### src/rtl/mem_arbiter_if.sv
// Bus bundle between CPU datapath, loader/debug port, synchronous memory and the arbiter.
// The arbiter connects through the slave modport; the environment uses master.
interface mem_arbiter_if;
    logic        cpu_req;
    logic        cpu_we;
    logic [31:0] cpu_addr;
    logic [31:0] cpu_wdata;
    logic [31:0] cpu_rdata;
    logic        cpu_stall;
    logic        ld_req;
    logic        ld_we;
    logic [31:0] ld_addr;
    logic [31:0] ld_wdata;
    logic        ld_gnt;
    logic        ld_rvalid;
    logic [31:0] ld_rdata;
    logic        mem_en;
    logic        mem_we;
    logic [31:0] mem_addr;
    logic [31:0] mem_wdata;
    logic [31:0] mem_rdata;
    logic [15:0] perf_stall_cnt;

    modport slave (
        input  cpu_req, cpu_we, cpu_addr, cpu_wdata,
        input  ld_req, ld_we, ld_addr, ld_wdata,
        input  mem_rdata,
        output cpu_rdata, cpu_stall, ld_gnt, ld_rvalid, ld_rdata,
        output mem_en, mem_we, mem_addr, mem_wdata, perf_stall_cnt
    );

    modport master (
        output cpu_req, cpu_we, cpu_addr, cpu_wdata,
        output ld_req, ld_we, ld_addr, ld_wdata,
        output mem_rdata,
        input  cpu_rdata, cpu_stall, ld_gnt, ld_rvalid, ld_rdata,
        input  mem_en, mem_we, mem_addr, mem_wdata, perf_stall_cnt
    );
endinterface

### src/rtl/mem_arbiter.sv
// Two-port (CPU / loader) arbiter in front of a single-port synchronous memory.
// Define ARB_PERF_EN to build the saturating CPU stall-cycle counter on perf_stall_cnt.
module mem_arbiter #(
    parameter int unsigned STARVE_MAX = 4
) (
    input logic         clk,
    input logic         reset,
    mem_arbiter_if.slave bus
);
    localparam int unsigned WAIT_W = 4;

    typedef enum logic [1:0] {IDLE, CPU_RD, LD_RD} state_t;

    state_t              state_q, state_d;
    logic [WAIT_W-1:0]   ld_wait_q, ld_wait_d;
    logic [31:0]         cpu_rdata_q, cpu_rdata_d;
    logic [31:0]         ld_rdata_q, ld_rdata_d;
    logic                cpu_win_c, ld_win_c;
    logic                ld_gnt_c, cpu_stall_c;
    logic                mem_en_c, mem_we_c;
    logic [31:0]         mem_addr_c, mem_wdata_c;

    always_ff @(posedge clk or negedge reset) begin
        if (!reset) begin
            state_q     <= IDLE;
            ld_wait_q   <= '0;
            cpu_rdata_q <= '0;
            ld_rdata_q  <= '0;
        end else begin
            state_q     <= state_d;
            ld_wait_q   <= ld_wait_d;
            cpu_rdata_q <= cpu_rdata_d;
            ld_rdata_q  <= ld_rdata_d;
        end
    end

    // Grant, memory drive and read-data capture; grants only happen in IDLE.
    always_comb begin
        state_d     = state_q;
        cpu_rdata_d = cpu_rdata_q;
        ld_rdata_d  = ld_rdata_q;
        cpu_win_c   = 1'b0;
        ld_win_c    = 1'b0;
        ld_gnt_c    = 1'b0;
        mem_en_c    = 1'b0;
        mem_we_c    = 1'b0;
        mem_addr_c  = '0;
        mem_wdata_c = '0;
        case (state_q)
            IDLE: begin
                ld_win_c  = bus.ld_req && (!bus.cpu_req || (ld_wait_q == WAIT_W'(STARVE_MAX)));
                cpu_win_c = bus.cpu_req && !ld_win_c;
                if (ld_win_c) begin
                    ld_gnt_c    = 1'b1;
                    mem_en_c    = 1'b1;
                    mem_we_c    = bus.ld_we;
                    mem_addr_c  = bus.ld_addr;
                    mem_wdata_c = bus.ld_wdata;
                    if (!bus.ld_we) state_d = LD_RD;
                end else if (cpu_win_c) begin
                    mem_en_c    = 1'b1;
                    mem_we_c    = bus.cpu_we;
                    mem_addr_c  = bus.cpu_addr;
                    mem_wdata_c = bus.cpu_wdata;
                    if (!bus.cpu_we) state_d = CPU_RD;
                end
            end
            CPU_RD: begin
                cpu_rdata_d = bus.mem_rdata;
                state_d     = IDLE;
            end
            LD_RD: begin
                ld_rdata_d = bus.mem_rdata;
                state_d    = IDLE;
            end
            default: state_d = IDLE;
        endcase
    end

    // Loader starvation counter: saturates at STARVE_MAX, cleared by a grant or a dropped request.
    always_comb begin
        ld_wait_d = ld_wait_q;
        if (!bus.ld_req || ld_gnt_c)
            ld_wait_d = '0;
        else if (ld_wait_q < WAIT_W'(STARVE_MAX))
            ld_wait_d = ld_wait_q + WAIT_W'(1);
    end

    assign cpu_stall_c = bus.cpu_req && !((cpu_win_c && bus.cpu_we) || (state_q == CPU_RD));

    assign bus.cpu_stall = cpu_stall_c;
    assign bus.cpu_rdata = cpu_rdata_d;
    assign bus.ld_rdata  = ld_rdata_d;
    assign bus.ld_rvalid = (state_q == LD_RD);
    assign bus.ld_gnt    = ld_gnt_c;
    assign bus.mem_en    = mem_en_c;
    assign bus.mem_we    = mem_we_c;
    assign bus.mem_addr  = mem_addr_c;
    assign bus.mem_wdata = mem_wdata_c;

`ifdef ARB_PERF_EN
    logic [15:0] perf_stall_cnt_q, perf_stall_cnt_d;

    always_comb begin
        perf_stall_cnt_d = perf_stall_cnt_q;
        if (cpu_stall_c && (perf_stall_cnt_q != 16'hFFFF))
            perf_stall_cnt_d = perf_stall_cnt_q + 16'd1;
    end

    always_ff @(posedge clk or negedge reset) begin
        if (!reset) perf_stall_cnt_q <= '0;
        else        perf_stall_cnt_q <= perf_stall_cnt_d;
    end

    assign bus.perf_stall_cnt = perf_stall_cnt_q;
`else
    assign bus.perf_stall_cnt = 16'd0;
`endif
endmodule
### src/flat_wrapper.sv
// flat-port wrapper written by rule: the top's interface ports become plain ports
module mem_arbiter_flat 
#(
    parameter int unsigned STARVE_MAX = 4
)
  (clk, reset, bus_cpu_req, bus_cpu_we, bus_cpu_addr, bus_cpu_wdata, bus_ld_req, bus_ld_we, bus_ld_addr, bus_ld_wdata, bus_mem_rdata, bus_cpu_rdata, bus_cpu_stall, bus_ld_gnt, bus_ld_rvalid, bus_ld_rdata, bus_mem_en, bus_mem_we, bus_mem_addr, bus_mem_wdata, bus_perf_stall_cnt);
  mem_arbiter_if bus_i ();
  input logic clk;
  input logic reset;
  input wire logic [$bits(bus_i.cpu_req)-1:0] bus_cpu_req;
  input wire logic [$bits(bus_i.cpu_we)-1:0] bus_cpu_we;
  input wire logic [$bits(bus_i.cpu_addr)-1:0] bus_cpu_addr;
  input wire logic [$bits(bus_i.cpu_wdata)-1:0] bus_cpu_wdata;
  input wire logic [$bits(bus_i.ld_req)-1:0] bus_ld_req;
  input wire logic [$bits(bus_i.ld_we)-1:0] bus_ld_we;
  input wire logic [$bits(bus_i.ld_addr)-1:0] bus_ld_addr;
  input wire logic [$bits(bus_i.ld_wdata)-1:0] bus_ld_wdata;
  input wire logic [$bits(bus_i.mem_rdata)-1:0] bus_mem_rdata;
  output wire logic [$bits(bus_i.cpu_rdata)-1:0] bus_cpu_rdata;
  output wire logic [$bits(bus_i.cpu_stall)-1:0] bus_cpu_stall;
  output wire logic [$bits(bus_i.ld_gnt)-1:0] bus_ld_gnt;
  output wire logic [$bits(bus_i.ld_rvalid)-1:0] bus_ld_rvalid;
  output wire logic [$bits(bus_i.ld_rdata)-1:0] bus_ld_rdata;
  output wire logic [$bits(bus_i.mem_en)-1:0] bus_mem_en;
  output wire logic [$bits(bus_i.mem_we)-1:0] bus_mem_we;
  output wire logic [$bits(bus_i.mem_addr)-1:0] bus_mem_addr;
  output wire logic [$bits(bus_i.mem_wdata)-1:0] bus_mem_wdata;
  output wire logic [$bits(bus_i.perf_stall_cnt)-1:0] bus_perf_stall_cnt;
  assign bus_i.cpu_req = bus_cpu_req;
  assign bus_i.cpu_we = bus_cpu_we;
  assign bus_i.cpu_addr = bus_cpu_addr;
  assign bus_i.cpu_wdata = bus_cpu_wdata;
  assign bus_i.ld_req = bus_ld_req;
  assign bus_i.ld_we = bus_ld_we;
  assign bus_i.ld_addr = bus_ld_addr;
  assign bus_i.ld_wdata = bus_ld_wdata;
  assign bus_i.mem_rdata = bus_mem_rdata;
  assign bus_cpu_rdata = bus_i.cpu_rdata;
  assign bus_cpu_stall = bus_i.cpu_stall;
  assign bus_ld_gnt = bus_i.ld_gnt;
  assign bus_ld_rvalid = bus_i.ld_rvalid;
  assign bus_ld_rdata = bus_i.ld_rdata;
  assign bus_mem_en = bus_i.mem_en;
  assign bus_mem_we = bus_i.mem_we;
  assign bus_mem_addr = bus_i.mem_addr;
  assign bus_mem_wdata = bus_i.mem_wdata;
  assign bus_perf_stall_cnt = bus_i.perf_stall_cnt;
  mem_arbiter #(.STARVE_MAX(STARVE_MAX)) u_core (.clk(clk), .reset(reset), .bus(bus_i));
endmodule
### config.mk
export PLATFORM = ihp-sg13g2
export DESIGN_NAME = mem_arbiter_flat
export DESIGN_NICKNAME = d
export VERILOG_FILES = /design/src/rtl/mem_arbiter_if.sv /design/src/rtl/mem_arbiter.sv /design/src/flat_wrapper.sv
export SDC_FILE = /design/constraint.sdc
export NUM_CORES = 1
export LEC_CHECK = 0
export ABC_CLOCK_PERIOD_IN_PS = 900
export BUFFER_PORTS_ARGS = -buffer_cell sg13g2_buf_2
export CORE_ASPECT_RATIO = 0.7
export CORE_UTILIZATION = 40
export CTS_CLUSTER_SIZE = 5
export DETAILED_ROUTE_END_ITERATION = 10
export PLACE_DENSITY = 0.85
export SETUP_SLACK_MARGIN = 0.1
export SLEW_MARGIN = 20
export SYNTH_ARGS = -nofsm -noshare
export SYNTH_HDL_FRONTEND = slang
export SYNTH_SLANG_ARGS = --single-unit
### constraint.sdc
create_clock -name clk -period 0.9 [get_ports clk]
set_input_delay 0.135 -clock clk [delete_from_list [all_inputs] [get_ports clk]]
set_output_delay 0.135 -clock clk [all_outputs]
set_load 0.02 [all_outputs]
### ihp-sg13g2_excerpts/config.mk
# From ihp-sg13g2/config.mk (excerpt)
# A value set with ?= is a default, which the design's own settings replace.
export DONT_USE_CELLS += \
sg13g2_lgcp_1 \
sg13g2_sighold \
sg13g2_slgcp_1 \
sg13g2_dfrbp_2
export MIN_ROUTING_LAYER    ?= Metal2
export MAX_ROUTING_LAYER    ?= Metal5
### ihp-sg13g2_excerpts/tech.lef
# From ihp-sg13g2/lef/sg13g2_tech.lef (excerpt)
LAYER Metal2
  TYPE ROUTING ;
  DIRECTION VERTICAL ;
  PITCH 0.48 ;
  WIDTH 0.20 ;
END Metal2
LAYER Metal3
  TYPE ROUTING ;
  DIRECTION HORIZONTAL ;
  PITCH 0.42 ;
  WIDTH 0.20 ;
END Metal3
LAYER Metal4
  TYPE ROUTING ;
  DIRECTION VERTICAL ;
  PITCH 0.48 ;
  WIDTH 0.20 ;
END Metal4
LAYER Metal5
  TYPE ROUTING ;
  DIRECTION HORIZONTAL ;
  PITCH 0.42 ;
  WIDTH 0.20 ;
END Metal5
# From ihp-sg13g2/lef/sg13g2_stdcell.lef (excerpt)
SITE CoreSite
  CLASS CORE ;
  SIZE 0.48 BY 3.78 ;
END CoreSite
### ihp-sg13g2_excerpts/setRC.tcl
# From ihp-sg13g2/setRC.tcl (excerpt)
# kohm/um and pF/um, for estimates until the routed wires are extracted.
set_layer_rc -layer Metal2 -resistance 2.53519E-03 -capacitance 1.69121E-04
set_layer_rc -layer Metal3 -resistance 1.54329E-03 -capacitance 1.82832E-04
set_layer_rc -layer Metal4 -resistance 6.31424E-04 -capacitance 1.66454E-04
set_layer_rc -layer Metal5 -resistance 6.84051E-04 -capacitance 8.57431E-05
set_wire_rc -signal -resistance 2.07259E-03 -capacitance 1.73072E-04
set_wire_rc -clock -resistance 2.48603E-03 -capacitance 1.44812E-04
### ihp-sg13g2_excerpts/cells.lib
/* Excerpt of the cell library that the flow read, with its values unchanged. Cells: for some kinds
   of gate, the type with the most instances after synthesis (run 1). Some cells of the worst setup
   path after synthesis (run 1) are included. Delay tables are given for some arcs of that path, cut
   to the rows and columns near its slews and loads. Where several tables fit an arc's edges, the
   slowest sets its delay; tables that set no delay on this path are left out. Further tables are
   examples, with their first few index points only. Everything else is left out. */
/* ihp-sg13g2/lib/sg13g2_stdcell_typ_1p20V_25C.lib */
library (sg13g2_stdcell_typ_1p20V_25C) {
  delay_model : table_lookup;
  capacitive_load_unit (1,pf);
  leakage_power_unit : "1pW";
  time_unit : "1ns";
  voltage_unit : "1V";
  input_threshold_pct_fall : 50;
  input_threshold_pct_rise : 50;
  nom_temperature : 25;
  nom_voltage : 1.2;
  output_threshold_pct_fall : 50;
  output_threshold_pct_rise : 50;
  slew_lower_threshold_pct_fall : 20;
  slew_lower_threshold_pct_rise : 20;
  slew_upper_threshold_pct_fall : 80;
  slew_upper_threshold_pct_rise : 80;
  operating_conditions (sg13g2_stdcell_typ_1p20V_25C) {
    process : 1;
    temperature : 25;
    voltage : 1.2;
  }
  lu_table_template (TIMING_DELAY_7x7ds1) {
    variable_1 : input_net_transition;
    variable_2 : total_output_net_capacitance;
  }
  power_lut_template (passive_POWER_7x1ds1) {
    variable_1 : input_transition_time;
  }
  cell (sg13g2_a21o_2) {
    area : 14.5152;
    pin (X) {
      direction : "output";
      function : "((A1*A2)+B1)";
      timing () {
        related_pin : "A1";
        timing_sense : positive_unate;
        timing_type : combinational;
        when : "!B1";
        cell_rise (TIMING_DELAY_7x7ds1) {
          index_1 ("0.0186, 0.0966");
          index_2 ("0.001, 0.0468");
          values ( \
            "0.086373, 0.163742", \
            "0.124011, 0.201969" \
          );
        }
      }
    }
    pin (A1) {
      direction : "input";
      capacitance : 0.00289873;
    }
    pin (A2) {
      direction : "input";
      capacitance : 0.00289238;
    }
    pin (B1) {
      direction : "input";
      capacitance : 0.00274853;
    }
  }
  cell (sg13g2_a21oi_1) {
    area : 9.072;
    cell_leakage_power : 114.477;
    pin (Y) {
      direction : "output";
      function : "!((A1*A2)+B1)";
      timing () {
        related_pin : "A2";
        timing_sense : negative_unate;
        timing_type : combinational;
        cell_rise (TIMING_DELAY_7x7ds1) {
          index_1 ("0.0186, 0.0966, 0.174");
          index_2 ("0.001, 0.0234");
          values ( \
            "0.0549455, 0.186451", \
            "0.0831245, 0.219637", \
            "0.100136, 0.247476" \
          );
        }
      }
    }
    pin (A1) {
      direction : "input";
      capacitance : 0.00301392;
    }
    pin (A2) {
      direction : "input";
      capacitance : 0.00304949;
    }
    pin (B1) {
      direction : "input";
      capacitance : 0.00287829;
    }
  }
  cell (sg13g2_buf_8) {
    area : 23.5872;
    pin (X) {
      direction : "output";
      function : "A";
      timing () {
        related_pin : "A";
        timing_sense : positive_unate;
        timing_type : combinational;
        cell_rise (TIMING_DELAY_7x7ds1) {
          index_1 ("0.0186, 0.0966");
          index_2 ("0.001, 0.1872, 0.312");
          values ( \
            "0.0558704, 0.128711, 0.172578", \
            "0.0936785, 0.167695, 0.211413" \
          );
        }
      }
    }
    pin (A) {
      direction : "input";
      capacitance : 0.00856578;
    }
  }
  cell (sg13g2_dfrbpq_1) {
    area : 48.9888;
    cell_leakage_power : 510.516;
    pin (Q) {
      direction : "output";
      function : "IQ";
      timing () {
        related_pin : "CLK";
        timing_sense : non_unate;
        timing_type : rising_edge;
        cell_rise (TIMING_DELAY_7x7ds1) {
          index_1 ("0.0186, 0.0966");
          index_2 ("0.001, 0.0234, 0.039");
          values ( \
            "0.156312, 0.221556, 0.264872", \
            "0.193883, 0.259702, 0.303134" \
          );
        }
      }
    }
    pin (CLK) {
      direction : "input";
      capacitance : 0.00276968;
      internal_power () {
        rise_power (passive_POWER_7x1ds1) {
          index_1 ("0.0186, 0.0966, 0.174");
          values ( \
            "0.0110468, 0.0106605, 0.0106869" \
          );
        }
      }
    }
    pin (D) {
      direction : "input";
      capacitance : 0.00141962;
    }
    pin (RESET_B) {
      direction : "input";
      capacitance : 0.00508666;
    }
    ff (IQ,IQN) {
      clear : "RESET_B'";
      clocked_on : "CLK";
      next_state : "D";
    }
  }
  cell (sg13g2_nand3_1) {
    area : 9.072;
    cell_leakage_power : 87.1848;
    pin (Y) {
      direction : "output";
      function : "!(A*B*C)";
      timing () {
        related_pin : "C";
        timing_sense : negative_unate;
        timing_type : combinational;
        cell_fall (TIMING_DELAY_7x7ds1) {
          index_1 ("0.0186, 0.0966");
          index_2 ("0.001, 0.0234");
          values ( \
            "0.0571511, 0.192513", \
            "0.0828929, 0.223763" \
          );
        }
      }
    }
    pin (A) {
      direction : "input";
      capacitance : 0.00287977;
    }
    pin (B) {
      direction : "input";
      capacitance : 0.00300949;
    }
    pin (C) {
      direction : "input";
      capacitance : 0.00297917;
    }
  }
  cell (sg13g2_nor2b_2) {
    area : 12.7008;
    pin (Y) {
      direction : "output";
      function : "!(A+!B_N)";
      timing () {
        related_pin : "B_N";
        timing_sense : positive_unate;
        timing_type : combinational;
        cell_rise (TIMING_DELAY_7x7ds1) {
          index_1 ("0.0186, 0.0966, 0.174");
          index_2 ("0.001, 0.0468");
          values ( \
            "0.0785573, 0.213982", \
            "0.116584, 0.252127", \
            "0.14183, 0.278166" \
          );
        }
      }
    }
    pin (A) {
      direction : "input";
      capacitance : 0.00567165;
    }
    pin (B_N) {
      direction : "input";
      capacitance : 0.00268047;
    }
  }
}
The excerpt's cells in the synthesized netlist (run 1)
Cells by type
  nand3_1: count 131, area 1188.4 sq um
  dfrbpq_1: count 70, area 3429.2 sq um
  a21oi_1: count 69, area 626.0 sq um
  buf_8: count 9, area 212.3 sq um
  a21o_2: count 1, area 14.5 sq um
  nor2b_2: count 1, area 12.7 sq um
  types not in the excerpt (18): count 146, area 2030.3 sq um
  total: count 427, area 7513.4 sq um

Worst setup path after synthesis (run 1), arc by arc
No wires, ideal clock.
Start of the path
  path kind: register to output
  launch clock arrival: 0.0000 ns
Arcs
  dfrbpq_1: arc CLK to Q, edges rise to rise, slew at the input 0.0000 ns, output load 0.0087 pF, arc delay 0.1697 ns
  nor2b_2: arc B_N to Y, edges rise to rise, slew at the input 0.0467 ns, output load 0.0090 pF, arc delay 0.1158 ns
  a21o_2: arc A1 to X, edges rise to rise, slew at the input 0.0603 ns, output load 0.0087 pF, arc delay 0.1196 ns
  buf_8: arc A to X, edges rise to rise, slew at the input 0.0370 ns, output load 0.0348 pF, arc delay 0.0780 ns
  buf_16: arc A to X, edges rise to rise, slew at the input 0.0314 ns, output load 0.0879 pF, arc delay 0.0794 ns
  buf_16: arc A to X, edges rise to rise, slew at the input 0.0361 ns, output load 0.0338 pF, arc delay 0.0710 ns
  nand3_1: arc C to Y, edges rise to fall, slew at the input 0.0232 ns, output load 0.0030 pF, arc delay 0.0708 ns
  a21oi_1: arc A2 to Y, edges fall to rise, slew at the input 0.0520 ns, output load 0.0200 pF, arc delay 0.1804 ns
At the end point
  data arrival time: 0.8846 ns
  data required time: 0.7650 ns
  slack: -0.1196 ns

==> out/metrics.csv, run 1 <==
stage,metric,value,unit
detailed_routing,wl on Metal2,18830,microns
min_path,worst hold start,bus_mem_rdata[14],
floorplanning,IO Pins,315,
timing,period utilization,163.2,%
setup_path,crit path kind,reg2out,
timing,PnR worst setup slack,-0.5692,ns
global_route,GRT busiest layer,Metal2,
timing,final setup fails,174,
run_status,outcome,"finished, violations left",
power_and_ir_drop,Switching Power,3.546,mW
layout,Nets,1085,
logic_synthesis,Mean Syn Cell Area,17.60,sq um
timing,Final Critical Period,1.469,ns
detailed_routing,vias,5573,
detailed_routing,WL Metal3,12350,microns
logic_synthesis,synthesized area,0.007513,sq mm
detailed_routing,Iter 0 DRT Violations,528,
clocking,H-tree depth,4,
global_route,grt total ovfl,0,
setup_path,RR Endpoint,u_core.ld_rdata_q[24],
floorplanning,Initial Util,42.00,%
global_route,largest net degree at the start of global routing,17,
logic_synthesis,Netlist cell types,24,
detailed_routing,Detailed Routing Iterations Pass 1,5,
detailed_routing,detail-routed via count per cell,6.012,
floorplanning,# Taps,0,
floorplanning,Die Wd,198.8,microns
logic_synthesis,sequential area share after synthesis,45.64,%
timing,RSZ-0062 raised after global routing,yes,
clocking,CTS root buf,buf_8,
power_and_ir_drop,Comb pwr share,37.3,%
logic_synthesis,"Warnings, synthesis",1,
timing,max_slew headroom,89.39,%
run_status,failing checks,"max-fanout violations, negative setup slack",
setup_path,CP Capture Type,output pin,
clocking,Num CTS Buffers,17,
global_route,vias in the first global route,5511,
global_route,initial antenna violation count,0,
floorplanning,Die ar.,0.02975,sq mm
floorplanning,std cell rows,29,
min_path,Worst Hold Endpoint,u_core.ld_rdata_q[14],
power_and_ir_drop,Cell Int Power,11.00,mW
logic_synthesis,post-synthesis cell count,427,
setup_path,startpoint types,flop,
detailed_routing,routed wl Metal4,2426,microns
min_path,hold depth,2,
clocking,clock-pin slew on the worst setup and hold paths,0.03,ns
power_and_ir_drop,Switching Share,24.37,%
floorplanning,core area,0.01789,sq mm
setup_path,R2R Path Start,u_core.state_q[1],
timing,max-fanout violation count,1,
clocking,CTS tree,built,
power_and_ir_drop,Pleak,379.4,nW
clocking,Clock Latency Late Sink,0.30,ns
floorplanning,Die Span Y,149.7,microns
global_route,Metal2 Usage GRT,39.06,%
detailed_routing,WL/cell,36.28,microns
power_and_ir_drop,Max VDD drop,24530,uV
setup_path,required time of the critical path,0.76,ns
power_and_ir_drop,power share of the sequential group,36.1,%
setup_path,worst-path maximum fanout,8,
place,Port Buffer Count,298,
layout,share of cells above drive strength 1,60.63,%
timing,max-slew violation count,0,
detailed_routing,DRT Wirelength,33640,microns
timing,Hold WS,0.08315,ns
power_and_ir_drop,Clock power frac,26.5,%
global_route,GR Util Metal3,18.15,%
detailed_routing,Post-DRT Antenna Nets,0,
min_path,Hold Path Class,in2reg,
setup_path,Reg2Reg Setup Slack,-0.20,ns
layout,most frequent cells in the layout,"buf_2 (220), buf_8 (152), nand3_1 (131), buf_1 (112)",
global_route,GRT Util Overall,13.96,%
timing,Fmax,680.7,MHz
layout,final core occ,88.99,%
place,hpwl dp,21430,microns
logic_synthesis,#FFs+latches synth,70,
flow_run,max-cap violation count,0,
global_route,first-pass GRT wire length,45490,microns
global_route,Metal4 GRT Util,1.389,%
power_and_ir_drop,pwr dens,913.9,mW/mm^2
layout,Diodes inserted,0,
place,GPL Wtd Cong,0.6212,
layout,Fillers,440,
setup_path,"Data arrival, critical path",1.33,ns
timing,final hold vios,0,
timing,Slew @ Worst Pin,0.2661,ns
detailed_routing,DR DRC count,0,
layout,area growth from synthesis to layout,111.9,%
timing,clock skew,0.008795,ns
logic_synthesis,"Top FF cell, synth",dfrbpq_1,
setup_path,R2R depth,8,
clocking,clk buf depth,2,
clocking,CTS Sinks,70,
layout,"commonest non-fill, non-tap cell in the layout",buf_2,
synthesized netlist by cell type, types with 3 or more instances:
cell type / instances / area (sq um)
a21oi_1: 69 / 626.0
buf_1: 33 / 239.5
buf_16: 5 / 226.8
buf_2: 13 / 117.9
buf_4: 4 / 58.06
buf_8: 9 / 212.3
dfrbpq_1: 70 / 3429
inv_1: 4 / 21.77
mux2_1: 64 / 1161
nand2_1: 3 / 21.77
nand3_1: 131 / 1188
nor2_1: 6 / 43.55
nor3_1: 3 / 27.22
through the flow:
step,TNS (ns),instances,power [mW],instance area (sq um),worst slack [ns]
after global placement,-10.81,815,8.316,11540,-0.1682
after floorplan,-3.009,442,6.934,8203,-0.07292
after CTS,-53.77,892,14.05,15210,-0.5098
after global routing,-67.17,927,14.99,15920,-0.6497
final,-56.49,927,14.55,15920,-0.5692
after detailed placement,-13.80,816,8.452,11550,-0.3234
cells by family (layout without fill, tap and decap cells):
kind of cell,count (synthesis),after routing,share of synthesized area [%]
xor+xnor,2,2,0.3864
compound gates,71,71,8.645
other cells,1,16,0.09660
flops,70,70,45.64
simple gates,151,151,18.11
buf+inv,68,553,11.66
mux,64,64,15.46
how the worst max path moves through the flow:
stage | slack (ns) | start | endpoint
after floorplan | -0.07 | u_core.ld_wait_q[2] | bus_mem_addr[22]
after global placement | -0.17 | u_core.ld_wait_q[2] | bus_mem_addr[0]
after detailed placement | -0.32 | u_core.ld_wait_q[2] | bus_mem_addr[30]
after CTS | -0.51 | u_core.ld_wait_q[2] | bus_mem_addr[12]
after global routing | -0.65 | u_core.ld_wait_q[2] | bus_mem_addr[23]
final | -0.57 | u_core.ld_wait_q[2] | bus_mem_addr[23]
registers in the layout, summed over array words and instances, names as in the netlist:
name                flops
u_core.state_q          2
u_core.cpu_rdata_q     32
u_core.ld_wait_q        4
u_core.ld_rdata_q      32
layout make-up:
cell class	instances	area, sq um	share of cell area, %
Timing Repair Buffer	522	7835	49.21
Tie cell	16	116.1	0.7294
Inverter	4	34.47	0.2165
Clock buffer	17	749.3	4.707
Clock inverter	10	54.43	0.3419
Sequential cell	70	3435	21.58
Multi-Input combinational cell	288	3696	23.22
worst max-delay path, cell delays in order, from the launching register on:
cell	delay [ns]
dfrbpq_2	0.18
nor2b_2	0.11
a21o_2	0.16
buf_8	0.10
buf_8	0.08
buf_16	0.07
nand3_1	0.13
a21oi_2	0.10
buf_2	0.11
repair_timing:
| item | CTS | global route |
|---|---|---|
| setup buffers | 47 | 35 |
| endpoints found under the setup margin | 198 | 203 |
| gates resized for setup | 190 | 54 |
| pin swaps | 111 | 72 |
| hold buffers | 2 | 0 |
| endpoints found under the hold margin | 2 | 0 |
| gates cloned | 0 | 0 |
metal layers:
metal / vias up / part of all wire [%]
Metal1: 2549 / -
Metal4: 12 / 7.2
Metal2: 2714 / 56
Metal5: - / 0.080
Metal3: 298 / 37
power by group through the flow:
stage	combinational [mW]	clock [mW]	sequential, mW
finish	5.43	3.86	5.26
global route	5.67	4.01	5.30
CTS	4.97	3.84	5.24
global placement	3.09	0	5.23
floorplan	1.73	0	5.20
detailed placement	3.19	0	5.26
Power figures use the tool's default switching activity.
==> run 2, diff against run 1 <==
- ABC_AREA: unset -> 1
- PLACE_DENSITY: 0.85 -> 0.84
==> out/metrics.csv, run 2 <==
stage,metric,value,unit
detailed_routing,Detailed Routing Iterations Pass 1,5,
logic_synthesis,"Warnings, synthesis",1,
setup_path,Crit-path slowest cell,dfrbpq_2,
timing,setup tns final,-78.87,ns
timing,Slew @ Worst Pin,0.1980,ns
clocking,CTS tree,built,
place,GPL Wtd Cong,0.6042,
layout,area growth from synthesis to layout,135.2,%
layout,biggest registers after layout,"u_core.cpu_rdata_q: 32 flops, u_core.ld_rdata_q: 32 flops, u_core.ld_wait_q: 4 flops",
floorplanning,std cell rows,30,
logic_synthesis,Synth area leader,dfrbpq_1,
setup_path,CP cell instances,inv_2 > buf_1 > buf_1 > buf_1 > buf_2 > buf_2 > buf_1 > buf_1 > buf_1 > buf_1 > buf_1 > buf_1 > buf_1 > buf_1 > buf_1 > buf_1 > o21ai_1 > nand2_1 > inv_1,
layout,Diodes inserted,0,
setup_path,required time of the critical path,1.08,ns
setup_path,R2R depth,19,
layout,most frequent cells in the layout,"buf_2 (255), buf_1 (172), buf_8 (148), nand2_2 (143), buf_16 (68)",
global_route,vias in the first global route,6261,
power_and_ir_drop,total power,15.48,mW
setup_path,crit-path max cell delay,0.20,ns
floorplanning,# Taps,0,
place,placed insts,935,
place,hpwl dp,20740,microns
detailed_routing,DRT Wirelength,44560,microns
logic_synthesis,XOR/XNOR share of the synthesized area,0.3822,%
logic_synthesis,most frequent cell after synthesis,nand2_1,
timing,Hold WS,0.05178,ns
clocking,CTS Sinks,70,
timing,max-slew violation count,0,
logic_synthesis,mux contribution to synthesized area,0,%
logic_synthesis,Netlist cell types,23,
logic_synthesis,#FFs+latches synth,70,
layout,Nets,1291,
clocking,clock-pin slew on the worst setup and hold paths,0.03,ns
power_and_ir_drop,Max VDD drop,22050,uV
setup_path,"Data arrival, critical path",1.76,ns
setup_path,"Largest delay share family, worst path",buffers and inverters,
detailed_routing,vias,7250,
timing,final hold vios,0,
setup_path,cell repeated most along the worst path,buf_1,
floorplanning,Die Span Y,150.3,microns
place,Place WS,-0.4949,ns
timing,PnR worst setup slack,-0.6884,ns
logic_synthesis,synthesized area,0.007595,sq mm
logic_synthesis,sequential area share after synthesis,45.15,%
logic_synthesis,leading post-synthesis cells by cell area,"dfrbpq_1 (45%), nand2_1 (11%), nand4_1 (9.3%)",
timing,RSZ-0062 raised after global routing,yes,
timing,Fmax,629.6,MHz
detailed_routing,detail-routed via count per cell,6.371,
setup_path,worst-path maximum fanout,2,
floorplanning,Initial Util,40.80,%
timing,period utilization,176.5,%
detailed_routing,Post-DRT Antenna Nets,0,
min_path,hold depth,4,
logic_synthesis,share of the synthesized area in the top cell type,45.15,%
layout,share of cells above drive strength 1,61.60,%
timing,final setup fails,195,
detailed_routing,Iter 0 DRT Violations,938,
logic_synthesis,Compound-Gate Fraction of Synth Area,7.883,%
setup_path,startpoint types,flop,
timing,clock skew,0.009231,ns
power_and_ir_drop,Pleak,371.5,nW
global_route,initial antenna violation count,0,
setup_path,WP buf/inv,17,
global_route,grt total ovfl,0,
place,Port Buffer Count,298,
run_status,failing checks,"max-fanout violations, negative setup slack",
layout,Layout Cells excl Fill,1138,
clocking,CTS root buf,buf_8,
timing,max-fanout violation count,1,
floorplanning,core area,0.01862,sq mm
timing,Final Critical Period,1.588,ns
global_route,largest net degree at the start of global routing,17,
min_path,Hold Path Class,in2reg,
setup_path,CP Capture Type,flop,
global_route,first-pass GRT wire length,50190,microns
global_route,GRT Util Overall,15.30,%
setup_path,Reg2Reg Setup Slack,-0.69,ns
clocking,clk buf depth,2,
clocking,Clock Latency Late Sink,0.30,ns
layout,Final Instance Area,0.01786,sq mm
clocking,Num CTS Buffers,17,
floorplanning,Die ar.,0.03001,sq mm
logic_synthesis,commonest cells in the synthesized netlist,"nand2_1 (120), dfrbpq_1 (70), nand4_1 (65)",
flow_run,max-cap violation count,0,
floorplanning,Die Wd,199.7,microns
floorplanning,IO Pins,315,
timing,max_slew headroom,92.10,%
place,dpl cell area,0.01188,sq mm
clocking,H-tree depth,4,
logic_synthesis,"Top FF cell, synth",dfrbpq_1,
power_and_ir_drop,pwr dens,866.9,mW/mm^2
layout,Fillers,253,
logic_synthesis,main combinational cell family by area after synthesis,simple AND/OR/NAND/NOR gates,
layout,final core occ,95.95,%
logic_synthesis,simple-gate share of the synthesized area,33.33,%
detailed_routing,DR DRC count,0,
layout,"commonest non-fill, non-tap cell in the layout",buf_2,
run_status,outcome,"finished, violations left",
detailed_routing,WL/cell,39.16,microns
setup_path,critical path depth in cells,19,
logic_synthesis,Mean Syn Cell Area,14.44,sq um
setup_path,crit path kind,reg2reg,
logic_synthesis,post-synthesis cell count,526,
==> run 2: changes by cell type after synthesis, moves of 32 or more <==
cell	before	now
nand4_1	0	65
nand3_1	131	2
nand2_1	3	120
inv_1	4	39
o21ai_1	1	33
nand2_2	1	51
a21oi_1	69	33
mux2_1	64	0
==> run 2: kinds of logic (layout without fill, tap and decap cells) <==
family | after synthesis | in the layout
compound gates | 66 | 66
simple gates | 285 | 285
buf+inv | 102 | 699
other cells | 1 | 16
xor+xnor | 2 | 2
flops | 70 | 70
==> run 2: worst min-delay path: stages <==
cell and delay (ns):
buf_2 0.07, nor2_1 0.04, inv_1 0.04, nor3_2 0.04
==> run 2: worst paths after layout <==
check	start	end
hold reg to reg	u_core.cpu_rdata_q[24]	u_core.cpu_rdata_q[24]
hold / removal	bus_cpu_we	u_core.state_q[0]
max in group asynchronous	reset	u_core.ld_wait_q[0]
setup / recovery	u_core.ld_wait_q[2]	u_core.ld_wait_q[2]
min in group asynchronous	reset	u_core.cpu_rdata_q[12]
setup reg to reg	u_core.ld_wait_q[2]	u_core.ld_wait_q[2]
==> run 2: per-layer routing <==
| layer | part of all wire [%] | GRT usage (%) | routed length, microns | vias to the layer above |
|---|---|---|---|---|
| Metal4 | 14 | 1.411 | 6350 | 19 |
| Metal2 | 50 | 42.37 | 22130 | 3564 |
| Metal5 | 0.25 | 0 | 111 | - |
| Metal3 | 36 | 20.27 | 15980 | 708 |
| Metal1 | - | - | - | 2959 |
==> run 2: final cells by class <==
cell class	instances	area [sq um]	share of cell area [%]
multi-input cells	353	3805	21.30
clock buffers	22	785.6	4.399
repair buffers	626	9426	52.77
tie cells	16	116.1	0.6501
clock inverters	10	54.43	0.3048
flip-flops and latches	70	3440	19.26
inverters	41	234.1	1.310
==> run 2: where the power goes <==
part / switching (mW) / internal [mW]
clock network: 1.34 / 2.76
logic: 2.82 / 3.26
registers: 0.250 / 5.05
total: 4.42 / 11.1
==> run 2: what timing repair did <==
item	CTS	global route
setup endpoints to repair	203	203
resized for setup	235	141
hold buffers	1	0
setup buffers	126	45
hold endpoints to repair	1	0
pin swaps	43	37
